`src/rtl/sequencer_decoder_pkg.sv`:
```
// Shared constants for the multi-cycle sequencer: opcodes, ALU op codes, FSM states.
// Latency: n/a (declarations only).
// Backpressure: n/a.
package sequencer_decoder_pkg;

  // Instruction opcodes (OPC_W = 8 encoding); anything else executes as NOP
  localparam logic [7:0] OP_NOP = 8'h00;
  localparam logic [7:0] OP_LD  = 8'h01;
  localparam logic [7:0] OP_LDR = 8'h02;
  localparam logic [7:0] OP_ADD = 8'h03;
  localparam logic [7:0] OP_SUB = 8'h04;
  localparam logic [7:0] OP_INC = 8'h05;
  localparam logic [7:0] OP_DEC = 8'h06;
  localparam logic [7:0] OP_CLR = 8'h07;
  localparam logic [7:0] OP_FIL = 8'h08;
  localparam logic [7:0] OP_JMP = 8'h09;
  localparam logic [7:0] OP_JZ  = 8'h0A;
  localparam logic [7:0] OP_JNZ = 8'h0B;
  localparam logic [7:0] OP_HLT = 8'h0C;

  // ALU operation codes; 0 is the idle value driven outside EXEC
  localparam logic [4:0] ALU_NONE = 5'd0;
  localparam logic [4:0] ALU_ADD  = 5'd1;
  localparam logic [4:0] ALU_SUB  = 5'd2;
  localparam logic [4:0] ALU_INC  = 5'd3;
  localparam logic [4:0] ALU_DEC  = 5'd4;

  // Controller states
  typedef enum logic [2:0] {
    FETCH  = 3'd0,
    DECODE = 3'd1,
    EXEC   = 3'd2,
    WB     = 3'd3,
    HALT   = 3'd4
  } state_t;

endpackage

```
`src/rtl/sequencer_decoder_program_counter.sv`:
```
// Program counter: load has priority over increment, increment wraps at 2^PC_W.
// Latency: new value visible the cycle after inc/load.
// Backpressure: none; holds when neither inc nor load is asserted.
module sequencer_decoder_program_counter #(
  parameter int PC_W = 8
) (
  input  logic            clk,
  input  logic            rst,
  input  logic            i_inc,
  input  logic            i_load,
  input  logic [PC_W-1:0] i_load_value,
  output logic [PC_W-1:0] o_pc
);

  logic [PC_W-1:0] r_pc;

  // PC register: jump target wins, otherwise step by one with natural wrap
  always_ff @(posedge clk or posedge rst) begin
    if (rst) begin
      r_pc <= '0;
    end else if (i_load) begin
      r_pc <= i_load_value;
    end else if (i_inc) begin
      r_pc <= r_pc + PC_W'(1);
    end
  end

  assign o_pc = r_pc;

endmodule

```
`src/rtl/sequencer_decoder.sv`:
```
// Fetch/decode/execute/writeback controller driving ROM, GPR file and external ALU.
// Latency: 4 cycles per instruction (FETCH, DECODE, EXEC, WB); HLT parks in HALT.
// Backpressure: run low holds the FSM in FETCH; an instruction already started completes.
module sequencer_decoder
  import sequencer_decoder_pkg::*;
#(
  parameter int DATA_W     = 8,
  parameter int REG_ADDR_W = 3,
  parameter int PC_W       = 8,
  parameter int OPC_W      = 8,
  parameter int ALU_OP_W   = 5
) (
  input  logic                      clk,
  input  logic                      rst,
  input  logic                      run,
  output logic [PC_W-1:0]           rom_addr,
  input  logic [OPC_W+2*DATA_W-1:0] rom_data,
  output logic                      gpr_w_enable,
  output logic [REG_ADDR_W-1:0]     gpr_w_addr,
  output logic [DATA_W-1:0]         gpr_w_data,
  output logic [REG_ADDR_W-1:0]     gpr_r_addr_a,
  output logic [REG_ADDR_W-1:0]     gpr_r_addr_b,
  input  logic [DATA_W-1:0]         gpr_r_data_a,
  input  logic [DATA_W-1:0]         gpr_r_data_b,
  output logic [ALU_OP_W-1:0]       alu_operation,
  output logic [DATA_W-1:0]         alu_A,
  output logic [DATA_W-1:0]         alu_B,
  input  logic [DATA_W-1:0]         alu_C,
  output logic                      zero_flag,
  output logic                      halted,
  output logic [PC_W-1:0]           pc
);

  localparam int INSTR_W = OPC_W + 2 * DATA_W;

  state_t                r_state;
  state_t                w_state_nxt;
  logic [INSTR_W-1:0]    r_ir;
  logic                  r_z;
  logic                  r_wen;
  logic [REG_ADDR_W-1:0] r_waddr;
  logic [DATA_W-1:0]     r_wdata;

  logic [OPC_W-1:0]      w_opc;
  logic [DATA_W-1:0]     w_arg_a;
  logic [DATA_W-1:0]     w_arg_b;
  logic                  w_is_write;
  logic                  w_use_a;
  logic                  w_use_b;
  logic                  w_use_alu;
  logic [ALU_OP_W-1:0]   w_alu_op;
  logic [DATA_W-1:0]     w_wdata;
  logic                  w_is_hlt;
  logic                  w_jump_taken;
  logic                  w_in_exec;
  logic                  w_in_wb;
  logic [PC_W-1:0]       w_pc;

  assign w_opc     = r_ir[2*DATA_W +: OPC_W];
  assign w_arg_a   = r_ir[DATA_W +: DATA_W];
  assign w_arg_b   = r_ir[0 +: DATA_W];
  assign w_in_exec = (r_state == EXEC);
  assign w_in_wb   = (r_state == WB);

  // Opcode decode: which operands are read, ALU op, and the value to be written back
  always_comb begin
    w_is_write = 1'b0;
    w_use_a    = 1'b0;
    w_use_b    = 1'b0;
    w_use_alu  = 1'b0;
    w_alu_op   = ALU_NONE;
    w_wdata    = '0;
    case (w_opc)
      OP_LD:  begin w_is_write = 1'b1; w_use_b = 1'b1; w_wdata = gpr_r_data_b; end
      OP_LDR: begin w_is_write = 1'b1; w_wdata = w_arg_b; end
      OP_ADD: begin w_is_write = 1'b1; w_use_a = 1'b1; w_use_b = 1'b1; w_use_alu = 1'b1;
                    w_alu_op = ALU_ADD; w_wdata = alu_C; end
      OP_SUB: begin w_is_write = 1'b1; w_use_a = 1'b1; w_use_b = 1'b1; w_use_alu = 1'b1;
                    w_alu_op = ALU_SUB; w_wdata = alu_C; end
      OP_INC: begin w_is_write = 1'b1; w_use_a = 1'b1; w_use_alu = 1'b1;
                    w_alu_op = ALU_INC; w_wdata = alu_C; end
      OP_DEC: begin w_is_write = 1'b1; w_use_a = 1'b1; w_use_alu = 1'b1;
                    w_alu_op = ALU_DEC; w_wdata = alu_C; end
      OP_CLR: begin w_is_write = 1'b1; w_wdata = '0; end
      OP_FIL: begin w_is_write = 1'b1; w_wdata = '1; end
      default: ;
    endcase
  end

  // Branch resolution uses the Z flag as it stands before this instruction's WB
  assign w_jump_taken = (w_opc == OP_JMP) ||
                        ((w_opc == OP_JZ)  &&  r_z) ||
                        ((w_opc == OP_JNZ) && !r_z);
  assign w_is_hlt     = (w_opc == OP_HLT);

  // Next-state logic
  always_comb begin
    w_state_nxt = r_state;
    case (r_state)
      FETCH:   if (run) w_state_nxt = DECODE;
      DECODE:  w_state_nxt = EXEC;
      EXEC:    w_state_nxt = WB;
      WB:      w_state_nxt = w_is_hlt ? HALT : FETCH;
      HALT:    w_state_nxt = HALT;
      default: w_state_nxt = FETCH;
    endcase
  end

  // State register
  always_ff @(posedge clk or posedge rst) begin
    if (rst) r_state <= FETCH;
    else     r_state <= w_state_nxt;
  end

  // Instruction register: synchronous ROM output is valid during DECODE
  always_ff @(posedge clk or posedge rst) begin
    if (rst)                   r_ir <= '0;
    else if (r_state == DECODE) r_ir <= rom_data;
  end

  // Result register captured at the end of EXEC, consumed in WB
  always_ff @(posedge clk or posedge rst) begin
    if (rst) begin
      r_wen   <= 1'b0;
      r_waddr <= '0;
      r_wdata <= '0;
    end else if (w_in_exec) begin
      r_wen   <= w_is_write;
      r_waddr <= w_arg_a[REG_ADDR_W-1:0];
      r_wdata <= w_wdata;
    end
  end

  // Z flag tracks the last value written to a GPR
  always_ff @(posedge clk or posedge rst) begin
    if (rst)                   r_z <= 1'b0;
    else if (w_in_wb && r_wen) r_z <= (r_wdata == '0);
  end

  sequencer_decoder_program_counter #(
    .PC_W (PC_W)
  ) u_pc (
    .clk          (clk),
    .rst          (rst),
    .i_inc        (w_in_wb && !w_is_hlt && !w_jump_taken),
    .i_load       (w_in_wb && w_jump_taken),
    .i_load_value (w_arg_a[PC_W-1:0]),
    .o_pc         (w_pc)
  );

  assign pc            = w_pc;
  assign rom_addr      = w_pc;
  assign zero_flag     = r_z;
  assign halted        = (r_state == HALT);
  assign gpr_w_enable  = w_in_wb && r_wen;
  assign gpr_w_addr    = w_in_wb ? r_waddr : '0;
  assign gpr_w_data    = w_in_wb ? r_wdata : '0;
  assign gpr_r_addr_a  = (w_in_exec && w_use_a) ? w_arg_a[REG_ADDR_W-1:0] : '0;
  assign gpr_r_addr_b  = (w_in_exec && w_use_b) ? w_arg_b[REG_ADDR_W-1:0] : '0;
  assign alu_operation = (w_in_exec && w_use_alu) ? w_alu_op : '0;
  assign alu_A         = (w_in_exec && w_use_alu) ? gpr_r_data_a : '0;
  assign alu_B         = (w_in_exec && w_use_alu && w_use_b) ? gpr_r_data_b : '0;

endmodule

```
`config.mk`:
```
export PLATFORM = asap7
export DESIGN_NAME = sequencer_decoder
export DESIGN_NICKNAME = d
export VERILOG_FILES = /design/src/rtl/sequencer_decoder_pkg.sv /design/src/rtl/sequencer_decoder_program_counter.sv /design/src/rtl/sequencer_decoder.sv
export SDC_FILE = /design/constraint.sdc
export NUM_CORES = 1
export LEC_CHECK = 0
export BUFFER_PORTS_ARGS = -buffer_cell BUFx4_ASAP7_75t_R
export CAP_MARGIN = 20
export CORE_MARGIN = 0.5
export CORE_UTILIZATION = 51
export CORNER = TC
export DETAILED_ROUTE_END_ITERATION = 7
export PLACE_DENSITY = 0.84
export RECOVER_POWER = 100
export SLEW_MARGIN = 0
export SYNTH_ARGS = -nofsm -noshare
export SYNTH_HDL_FRONTEND = slang
export SYNTH_SLANG_ARGS = --single-unit
```
`constraint.sdc`:
```
# times in ps, capacitances in fF
create_clock -name clk -period 340 [get_ports clk]
set_input_delay 17 -clock clk [delete_from_list [all_inputs] [get_ports clk]]
set_output_delay 17 -clock clk [all_outputs]
set_load 2 [all_outputs]
```
==> reports/qor.txt, run 1 <==
status - complete, but fails checks
failing checks - max-slew violations
first-pass iteration count of the detailed router - 3
slew margin rel. - -0.244
Combinational Power Share - 0.547
critical path endpoint category - output pin
Filler Cell Count - 450
Num CTS Buffers - 5
P_leak - 0.0515 uW
largest family of logic cells by synthesized area - simple AND/OR/NAND/NOR gates
adder-cell area share of the yosys netlist - 0
Worst VDD drop - 5530 uV
HP Class - input pin to flop
Clock Tree Buf Depth - 2
crit share post-route - 0.961
Tot GR Track Use - 0.112
area delta synth->final - 40.5%
Clk Latency, worst-skew pair - 57 ps
Final WS setup - 13.3 ps
Root Buffer - BUFx2
total grt overflow - 0
I/O Buffers - 105
slowest CP cell - DFFASRHQNx1
Ports - 108
Core Box Area - 84.3 um2
final setup vio count - 0
Synth cell types - 31
vias - 3682
Mean Syn Cell Area - 0.136 um2
Top delay family on crit path - simple AND/OR/NAND/NOR gates
clock sinks - 48
Internal - 550 uW
MaxCap Viol Count - 0
Clock Skews - 6.07 ps
Critical Path Fanout Max - 15
min cycle time layout - 327 ps
DRC viols - 0
n_diodes - 0
post-synthesis compound-gate area fraction - 0.209
commonest non-fill, non-tap cell in the layout - BUFx4
Setup WS pre-CTS - 45.8 ps
Antenna Violating Nets Remaining - 0
Worst EP required - 323 ps
minimum hold slack - 3.02 ps
CTS tree - built
setup TNS - 0 ps
XOR/XNOR Fraction of Synth Area - 0.0147
H-tree depth - 2
Switching Share - 0.403
die area - 105 um2
initial cell density of the core - 0.519
RSZ-0062 raised after global routing - false
maximum number of pins on one net before global-route repair - 50
Rows - 34
largest stage delay on the critical path - 85 ps
placer congestion estimate - 0.542
first-pass GRT wire length - 1580 um
CP Class - flop to output pin
Final Hold Fails - 0
arrival time worst endpoint - 310 ps
Die H - 10.3 um
vias in the first global route - 3568
Reg clk slew, reported paths - 44 ps
sequential share of power - 0.361
most frequent cells in the layout - BUFx4, BUFx2, DFFASRHQNx1, TIEHIx1, NAND2x1
worst-margin pin slew - 398 ps
Gate Count Post-Synth - 322
maximum clock frequency - 3.06 GHz
Cell Pwr Density - 15000 nW/um2
DR iter-0 viols - 104
clock share of power - 0.092
Buf/Inv on CP - 2
simple-gate share of the synthesized area - 0.270
critical-path cell list - BUFx3, OR3x1, NAND2x1, AND3x1, BUFx4
DP HPWL - 694 um
Net Sw Power - 372 uW
Die X - 10.3 um
vias per std cell - 6.30
share of cells above drive strength 1 - 0.457
YS warnings - 1
nets@finish - 566
post-synthesis sequential area ratio - 0.416
CP startpoint kind - flop
wire length per cell - 1.62 um
FF+latch count, synth - 48
Routed Wire Length - 945 um
synthesized cell area - 43.7 um2
final slew viol count - 49
[sequential cells by signal (all words and copies together) (netlist names)]
name and flops:
u_pc.o_pc 8, r_state 3, r_waddr 3, zero_flag 1, r_wen 1, r_ir 24
r_wdata 8
[worst min-delay path, cell delays in order]
cell and delay (ps):
BUFx4 21, AO21x1 20, OA22x2 24
[final timing paths]
path                             from            to  slack (ps)  cells after the start
max reg2reg                  r_ir[16]  u_pc.o_pc[0]          18                      7
max                          r_ir[17]      alu_B[5]          13                      5
min in group asynchronous         rst      r_ir[12]          66                      2
min                          alu_C[7]    r_wdata[7]           3                      3
max in group asynchronous         rst    r_wdata[5]         213                      2
min reg2reg                r_waddr[1]    r_waddr[1]          58                      1
[Yosys cell counts]
library cell / instances / area (um2)
AND3x1: 31 / 2.71
XNOR2x2: 3 / 0.481
TIELOx1: 1 / 0.0437
NOR2x2: 1 / 0.146
AND5x1: 3 / 0.350
AO221x1: 1 / 0.146
OR5x1: 2 / 0.233
OA21x2: 27 / 2.76
INVx2: 2 / 0.117
AND4x1: 3 / 0.306
OR2x2: 2 / 0.175
BUFx6f: 4 / 0.583
NAND2x1: 36 / 3.15
XOR2x2: 1 / 0.160
TIEHIx1: 1 / 0.0437
NOR2x1: 12 / 1.05
AND5x2: 1 / 0.292
OR4x1: 5 / 0.510
AOI21x1: 17 / 1.98
OA22x2: 8 / 1.17
OR3x1: 21 / 1.84
BUFx2: 25 / 1.82
AOI211x1: 6 / 1.05
BUFx3: 3 / 0.262
AO21x1: 18 / 1.57
OAI21x1: 2 / 0.233
AND2x2: 10 / 0.875
NAND3x1: 1 / 0.160
INVx1: 25 / 1.09
OA211x2: 2 / 0.233
DFFASRHQNx1: 48 / 18.2
[through the flow]
step / cell area (um2) / utilization / power [uW] / cells
2_1_floorplan: 45.8 / - / 748 / 370
3_3_place_gp: 57.0 / 0.676 / 816 / 523
3_5_place_dp: 57.0 / 0.676 / 824 / 523
4_1_cts: 61.5 / 0.729 / 918 / 582
5_1_grt: 61.4 / 0.729 / 954 / 584
6_report: 61.4 / 0.729 / 922 / 584
[repair_timing]
item,in CTS,in global routing
hold endpoints to repair,25,0
pin swaps,0,0
gates resized for setup,0,1
hold buffers,49,0
endpoints found under the setup margin,3,14
setup buffers,2,2
[routing by layer]
layer / routed length, um / up-vias / global-route usage
M6: 0 / 0 / 0
M3: 486 / 245 / 0.229
M2: 324 / 1939 / 0.250
M7: 0 / - / 0
M1: - / 1426 / -
M5: 46 / 0 / 0.0428
M4: 87 / 72 / 0.0289
[cells by family after synthesis]
logic type / count (synthesis)
DFF: 48
buffers and inverters: 59
other: 2
xor gates and xnor gates: 4
AOI/OAI and AO/OA: 81
and+or+nand+nor: 128
[layout make-up]
type / instances / area, um2 / area share
Timing Repair Buffer: 170 / 15.6 / 0.253
Multi-Input combinational cell: 213 / 21.6 / 0.351
Tie cell: 50 / 2.19 / 0.0356
Inverter: 27 / 1.21 / 0.0197
Sequential cell: 48 / 18.2 / 0.296
Clock buffer: 7 / 0.642 / 0.0104
Clock inverter: 1 / 0.0729 / 0.00119
Tap cell: 68 / 1.98 / 0.0323
[power by group through the flow]
stage / clock, uW / sequential [uW] / combinational [uW]
2_1_floorplan: 0 / 322 / 426
3_3_place_gp: 0 / 343 / 474
3_5_place_dp: 0 / 344 / 481
4_1_cts: 84.7 / 333 / 501
5_1_grt: 88.9 / 338 / 527
6_report: 85.2 / 333 / 504
Note: power is estimated with default switching activity, not from simulation.
==> run 2, diff against run 1 <==
- CORE_UTILIZATION: 51 -> 45
- PLACE_DENSITY: 0.84 -> 0.76
==> reports/qor.txt, run 2 (synthesis gave the netlist of run 1 again) <==
Routed Wire Length - 913 um
clock sinks - 48
area delta synth->final - 40.1%
Tot GR Track Use - 0.0959
H-tree depth - 2
Critical Path Fanout Max - 8
FF/Latch Area - 18.2 um2
CP startpoint kind - flop
Filler Cell Count - 563
Cell Pwr Density - 14900 nW/um2
CTS tree - built
Ports - 108
final setup vio count - 0
Clock Skews - 6.47 ps
worst-margin pin slew - 396 ps
nets@finish - 564
M2 wire length - 329 um
RSZ-0062 raised after global routing - false
critical-path cell list - BUFx6f, INVx1, OR3x1, OA21x2, OR4x1, NOR2x1, BUFx4
most frequent cells in the layout - BUFx4, BUFx2, DFFASRHQNx1, TIEHIx1, NAND2x1
critical path endpoint category - output pin
failing checks - max-slew violations
Final Hold Fails - 0
Clock Tree Buf Depth - 2
Clk Latency, worst-skew pair - 56 ps
initial cell density of the core - 0.460
share of cells above drive strength 1 - 0.452
CP Class - flop to output pin
M3 wire len - 453 um
DR iter-0 viols - 54
Num CTS Buffers - 5
Worst EP required - 323 ps
vias in the first global route - 3395
Antenna Violating Nets Remaining - 0
DR top layer - M5
Root Buffer - BUFx2
final slew viol count - 49
I/O Buffers - 105
wire length on M4 - 88 um
max reg flops - 24
commonest non-fill, non-tap cell in the layout - BUFx4
n_diodes - 0
vias - 3645
largest stage delay on the critical path - 71 ps
DP HPWL - 692 um
Pwr Total - 911 uW
Core Box Area - 95.0 um2
Die H - 10.9 um
Die X - 10.9 um
status - complete, but fails checks
maximum clock frequency - 3.06 GHz
arrival time worst endpoint - 310 ps
P_leak - 0.0516 uW
total grt overflow - 0
Worst VDD drop - 4530 uV
area of the multi-input gates - 21.4 um2
MaxCap Viol Count - 0
die area - 118 um2
min cycle time layout - 327 ps
placer congestion estimate - 0.527
Reg clk slew, reported paths - 41 ps
Biggest register - r_ir
wire length per cell - 1.56 um
DRC viols - 0
vias per std cell - 6.23
crit share post-route - 0.960
HP Class - input pin to flop
first-pass GRT wire length - 1520 um
slew margin rel. - -0.237
slowest CP cell - DFFASRHQNx1
first-pass iteration count of the detailed router - 4
Rows - 36
maximum number of pins on one net before global-route repair - 50
setup TNS - 0 ps
run 2: changes by cell type in the layout (fill, tap and decap cells not counted), sizes merged:
cell	before	now
BUF	177	175
INV	28	27
run 2: layout make-up:
cell class                      count  share of cell area
Clock buffer                        7              0.0105
Inverter                           27              0.0197
Multi-Input combinational cell    213               0.349
Sequential cell                    48               0.297
Tap cell                           72              0.0343
Tie cell                           50              0.0357
Timing Repair Buffer              168               0.254
run 2: routing by layer:
| metal | track usage | up-vias |
|---|---|---|
| M3 | 0.192 | 235 |
| M6 | 0 | 0 |
| M4 | 0.0265 | 70 |
| M7 | 0 | - |
| M2 | 0.221 | 1919 |
| M1 | - | 1421 |
| M5 | 0.0302 | 0 |
run 2: final timing paths:
check / end / slack, ps / from / depth (start not counted)
max in group asynchronous: r_wdata[0] / 209 / rst / 2
min in group asynchronous: u_pc.o_pc[5] / 69 / rst / 2
max reg2reg: r_ir[3] / 27 / r_state[2] / 5
max: gpr_r_addr_b[1] / 13 / r_ir[17] / 7
min reg2reg: r_waddr[1] / 58 / r_waddr[1] / 1
min: r_wdata[3] / 7 / alu_C[3] / 3
run 2: power by group:
part           leakage [uW]  internal [uW]  switching, uW  total, uW
clock network      0.000716           30.3           48.9       79.2
logic                0.0423            253            245        497
registers           0.00855            266           68.2        334
total                0.0516            549            362        911
run 2: repair_timing:
item	CTS	global route
endpoints found under the hold margin	25	4
gates resized for setup	0	2
hold buffers	45	4
setup buffers	2	0
pin swaps	0	1
endpoints found under the setup margin	3	5
run 2: critical path, delay by kind of cell, from the launching register on:
family,cells,cell delay [ps]
and+or+nand+nor,3,99
DFF,1,71
buffers and inverters,3,63
AOI/OAI and AO/OA,1,20
run 2: stage by stage:
stage / hold WS (ps) / setup slack (ps) / area, um2 / util / std cells
after floorplan: 27.7 / 61.9 / 45.8 / - / 370
after global placement: 51.5 / 48.6 / 57.2 / 0.602 / 527
after detailed placement: 51.7 / 44.9 / 57.2 / 0.602 / 527
after CTS: 0.171 / 7.92 / 61.3 / 0.645 / 581
after global routing: 4.14 / 2.78 / 61.3 / 0.645 / 585
final: 7.31 / 13.4 / 61.3 / 0.645 / 585
==> run 3, diff against run 2 <==
- PLACE_DENSITY: 0.76 -> 0.77
- SYNTH_HIERARCHICAL: not set -> 1
- SYNTH_MINIMUM_KEEP_SIZE: not set -> 0
==> reports/qor.txt, run 3 <==
crit-path most repeated cell - AND4x2
vias - 3449
top cells by area, synth - DFFASRHQNx1, AND3x1, OA21x2, NAND2x1, NOR2x1
wire length per cell - 1.48 um
YS warnings - 33
Ports - 108
DP HPWL - 648 um
crit path to - alu_B[6]
status - complete, no violations
total grt overflow - 0
initial cell density of the core - 0.462
largest stage delay on the critical path - 69 ps
worst-margin pin slew - 216 ps
Core Box Area - 90.8 um2
Rows - 35
Clock Tree Buf Depth - 2
CP startpoint - r_ir[22]
FF-to-FF End - r_ir[2]
crit share post-route - 0.954
Buf/Inv on CP - 1
Biggest register - r_ir
vias per std cell - 5.89
Final Hold Fails - 0
max reg flops - 24
I/O Buffers - 105
maximum number of pins on one net before global-route repair - 50
RSZ-0062 raised after global routing - false
Critical Path Fanout Max - 8
post-synthesis sequential area ratio - 0.433
HP Class - input pin to asynchronous set/reset pin
DR iter-0 viols - 46
area delta synth->final - 43.3%
leading area contributor after synthesis - DFFASRHQNx1
Clock Skews - 5.35 ps
maximum clock frequency - 3.08 GHz
Reg-to-Reg Start - r_state[1]
Post-synth top cells - DFFASRHQNx1, AND3x1, OA21x2
DRC viols - 0
Gate Count Post-Synth - 320
M2 wire length - 312 um
Mean Syn Cell Area - 0.131 um2
Antenna Violating Nets Remaining - 0
Tot GR Track Use - 0.0954
placer congestion estimate - 0.538
min cycle time layout - 324 ps
share of the synthesized area in the top cell type - 0.433
nets@finish - 567
wire length on M4 - 95 um
commonest non-fill, non-tap cell in the layout - BUFx4
Num CTS Buffers - 5
final setup vio count - 0
FF+latch count, synth - 48
n_diodes - 0
Clk Latency, worst-skew pair - 56 ps
arrival time worst endpoint - 307 ps
post-synthesis async set-or-reset flop share - 1.00
Synth cell types - 29
critical-path cell list - AND4x2, AND4x2, OA21x2, AND2x2, BUFx4
share of cells above drive strength 1 - 0.481
die area - 114 um2
H-tree depth - 2
post-CTS resize count - 0
Die H - 10.7 um
vias in the first global route - 3255
Worst EP required - 323 ps
placed instance count - 526
most frequent cells in the layout - BUFx4, BUFx2, DFFASRHQNx1, TIEHIx1, AND3x1
setup TNS - 0 ps
slew margin rel. - 0.326
CP Class - flop to output pin
Die X - 10.7 um
M3 wire len - 411 um
first-pass iteration count of the detailed router - 2
most numerous cell in the Yosys netlist - DFFASRHQNx1
Cell Pwr Density - 14300 nW/um2
Reg clk slew, reported paths - 41 ps
first-pass GRT wire length - 1410 um
Filler Cell Count - 529
ys flop type - DFFASRHQNx1
Crit. path cell count - 5
final slew viol count - 0
CTS tree - built
Top delay family on crit path - simple AND/OR/NAND/NOR gates
Final Instance Count excl. Fillers - 586
Root Buffer - BUFx2
Worst VDD drop - 4760 uV
critical path endpoint category - output pin
P_leak - 0.0530 uW
Routed Wire Length - 867 um
FF-to-FF setup slack - 32 ps
reg2reg path depth - 5
MaxCap Viol Count - 0
synthesized cell area - 42.0 um2
slowest CP cell - DFFASRHQNx1
clock sinks - 48
CP startpoint kind - flop
==> run 3: worst min-delay path by stage <==
stage                        end  slack, ps  depth (start not counted)
floorplan           u_pc/o_pc[0]         13                          1
global placement    u_pc/o_pc[6]         42                          2
detailed placement  u_pc/o_pc[6]         43                          2
CTS                      r_ir[9]        0.7                          3
global route        u_pc/o_pc[6]         10                          4
finish              u_pc/o_pc[6]          8                          4
==> run 3: what timing repair did <==
item                                   CTS  global route
hold buffers                            50             2
setup endpoints to repair                8             0
setup buffers                            1             0
endpoints found under the hold margin   33             2
==> run 3: metrics by stage <==
step	cell area, um2	hold slack [ps]	utilization	setup WS (ps)	total power, uW
floorplan	44.1	12.6	-	6.61	685
global placement	55.7	42.2	0.613	47.5	771
detailed placement	55.7	42.9	0.613	44.1	775
CTS	60.2	0.684	0.663	15.7	865
global route	60.2	9.65	0.663	4.30	897
finish	60.2	8.19	0.663	15.5	862
==> run 3: where the power goes <==
part | switching (uW) | internal (uW) | leakage [uW]
registers | 56.2 | 248 | 0.00833
logic | 239 | 235 | 0.0439
clock network | 49.9 | 34.8 | 0.000819
total | 345 | 517 | 0.0530
==> run 3: routing by layer <==
metal,up-vias,share of wire,GRT usage
M7,-,0,0
M6,0,0,0
M5,0,0.055,0.0359
M4,69,0.11,0.0235
M3,225,0.47,0.187
M2,1773,0.36,0.223
M1,1382,-,-
==> run 3: final cells by class <==
class	count	area [um2]	area share
Multi-Input combinational cell	206	20.0	0.332
Tie cell	50	2.19	0.0363
Sequential cell	48	18.2	0.302
Clock buffer	7	0.714	0.0119
Inverter	37	1.62	0.0269
Tap cell	70	2.04	0.0339
Timing Repair Buffer	168	15.5	0.257
==> run 3: worst register-to-register path: cells and delay by family, from the launching register on <==
kind / cells / stage delay, ps
buffers and inverters: 2 / 112
AOI/OAI and AO/OA: 1 / 27
and+or+nand+nor: 2 / 83
DFF: 1 / 70
==> run 3: cells by family after synthesis <==
kind of cell    synth area share
buf+inv                   0.0878
compound gates             0.128
simple gates               0.316
flops                      0.433
xor+xnor                  0.0316
other cells              0.00312
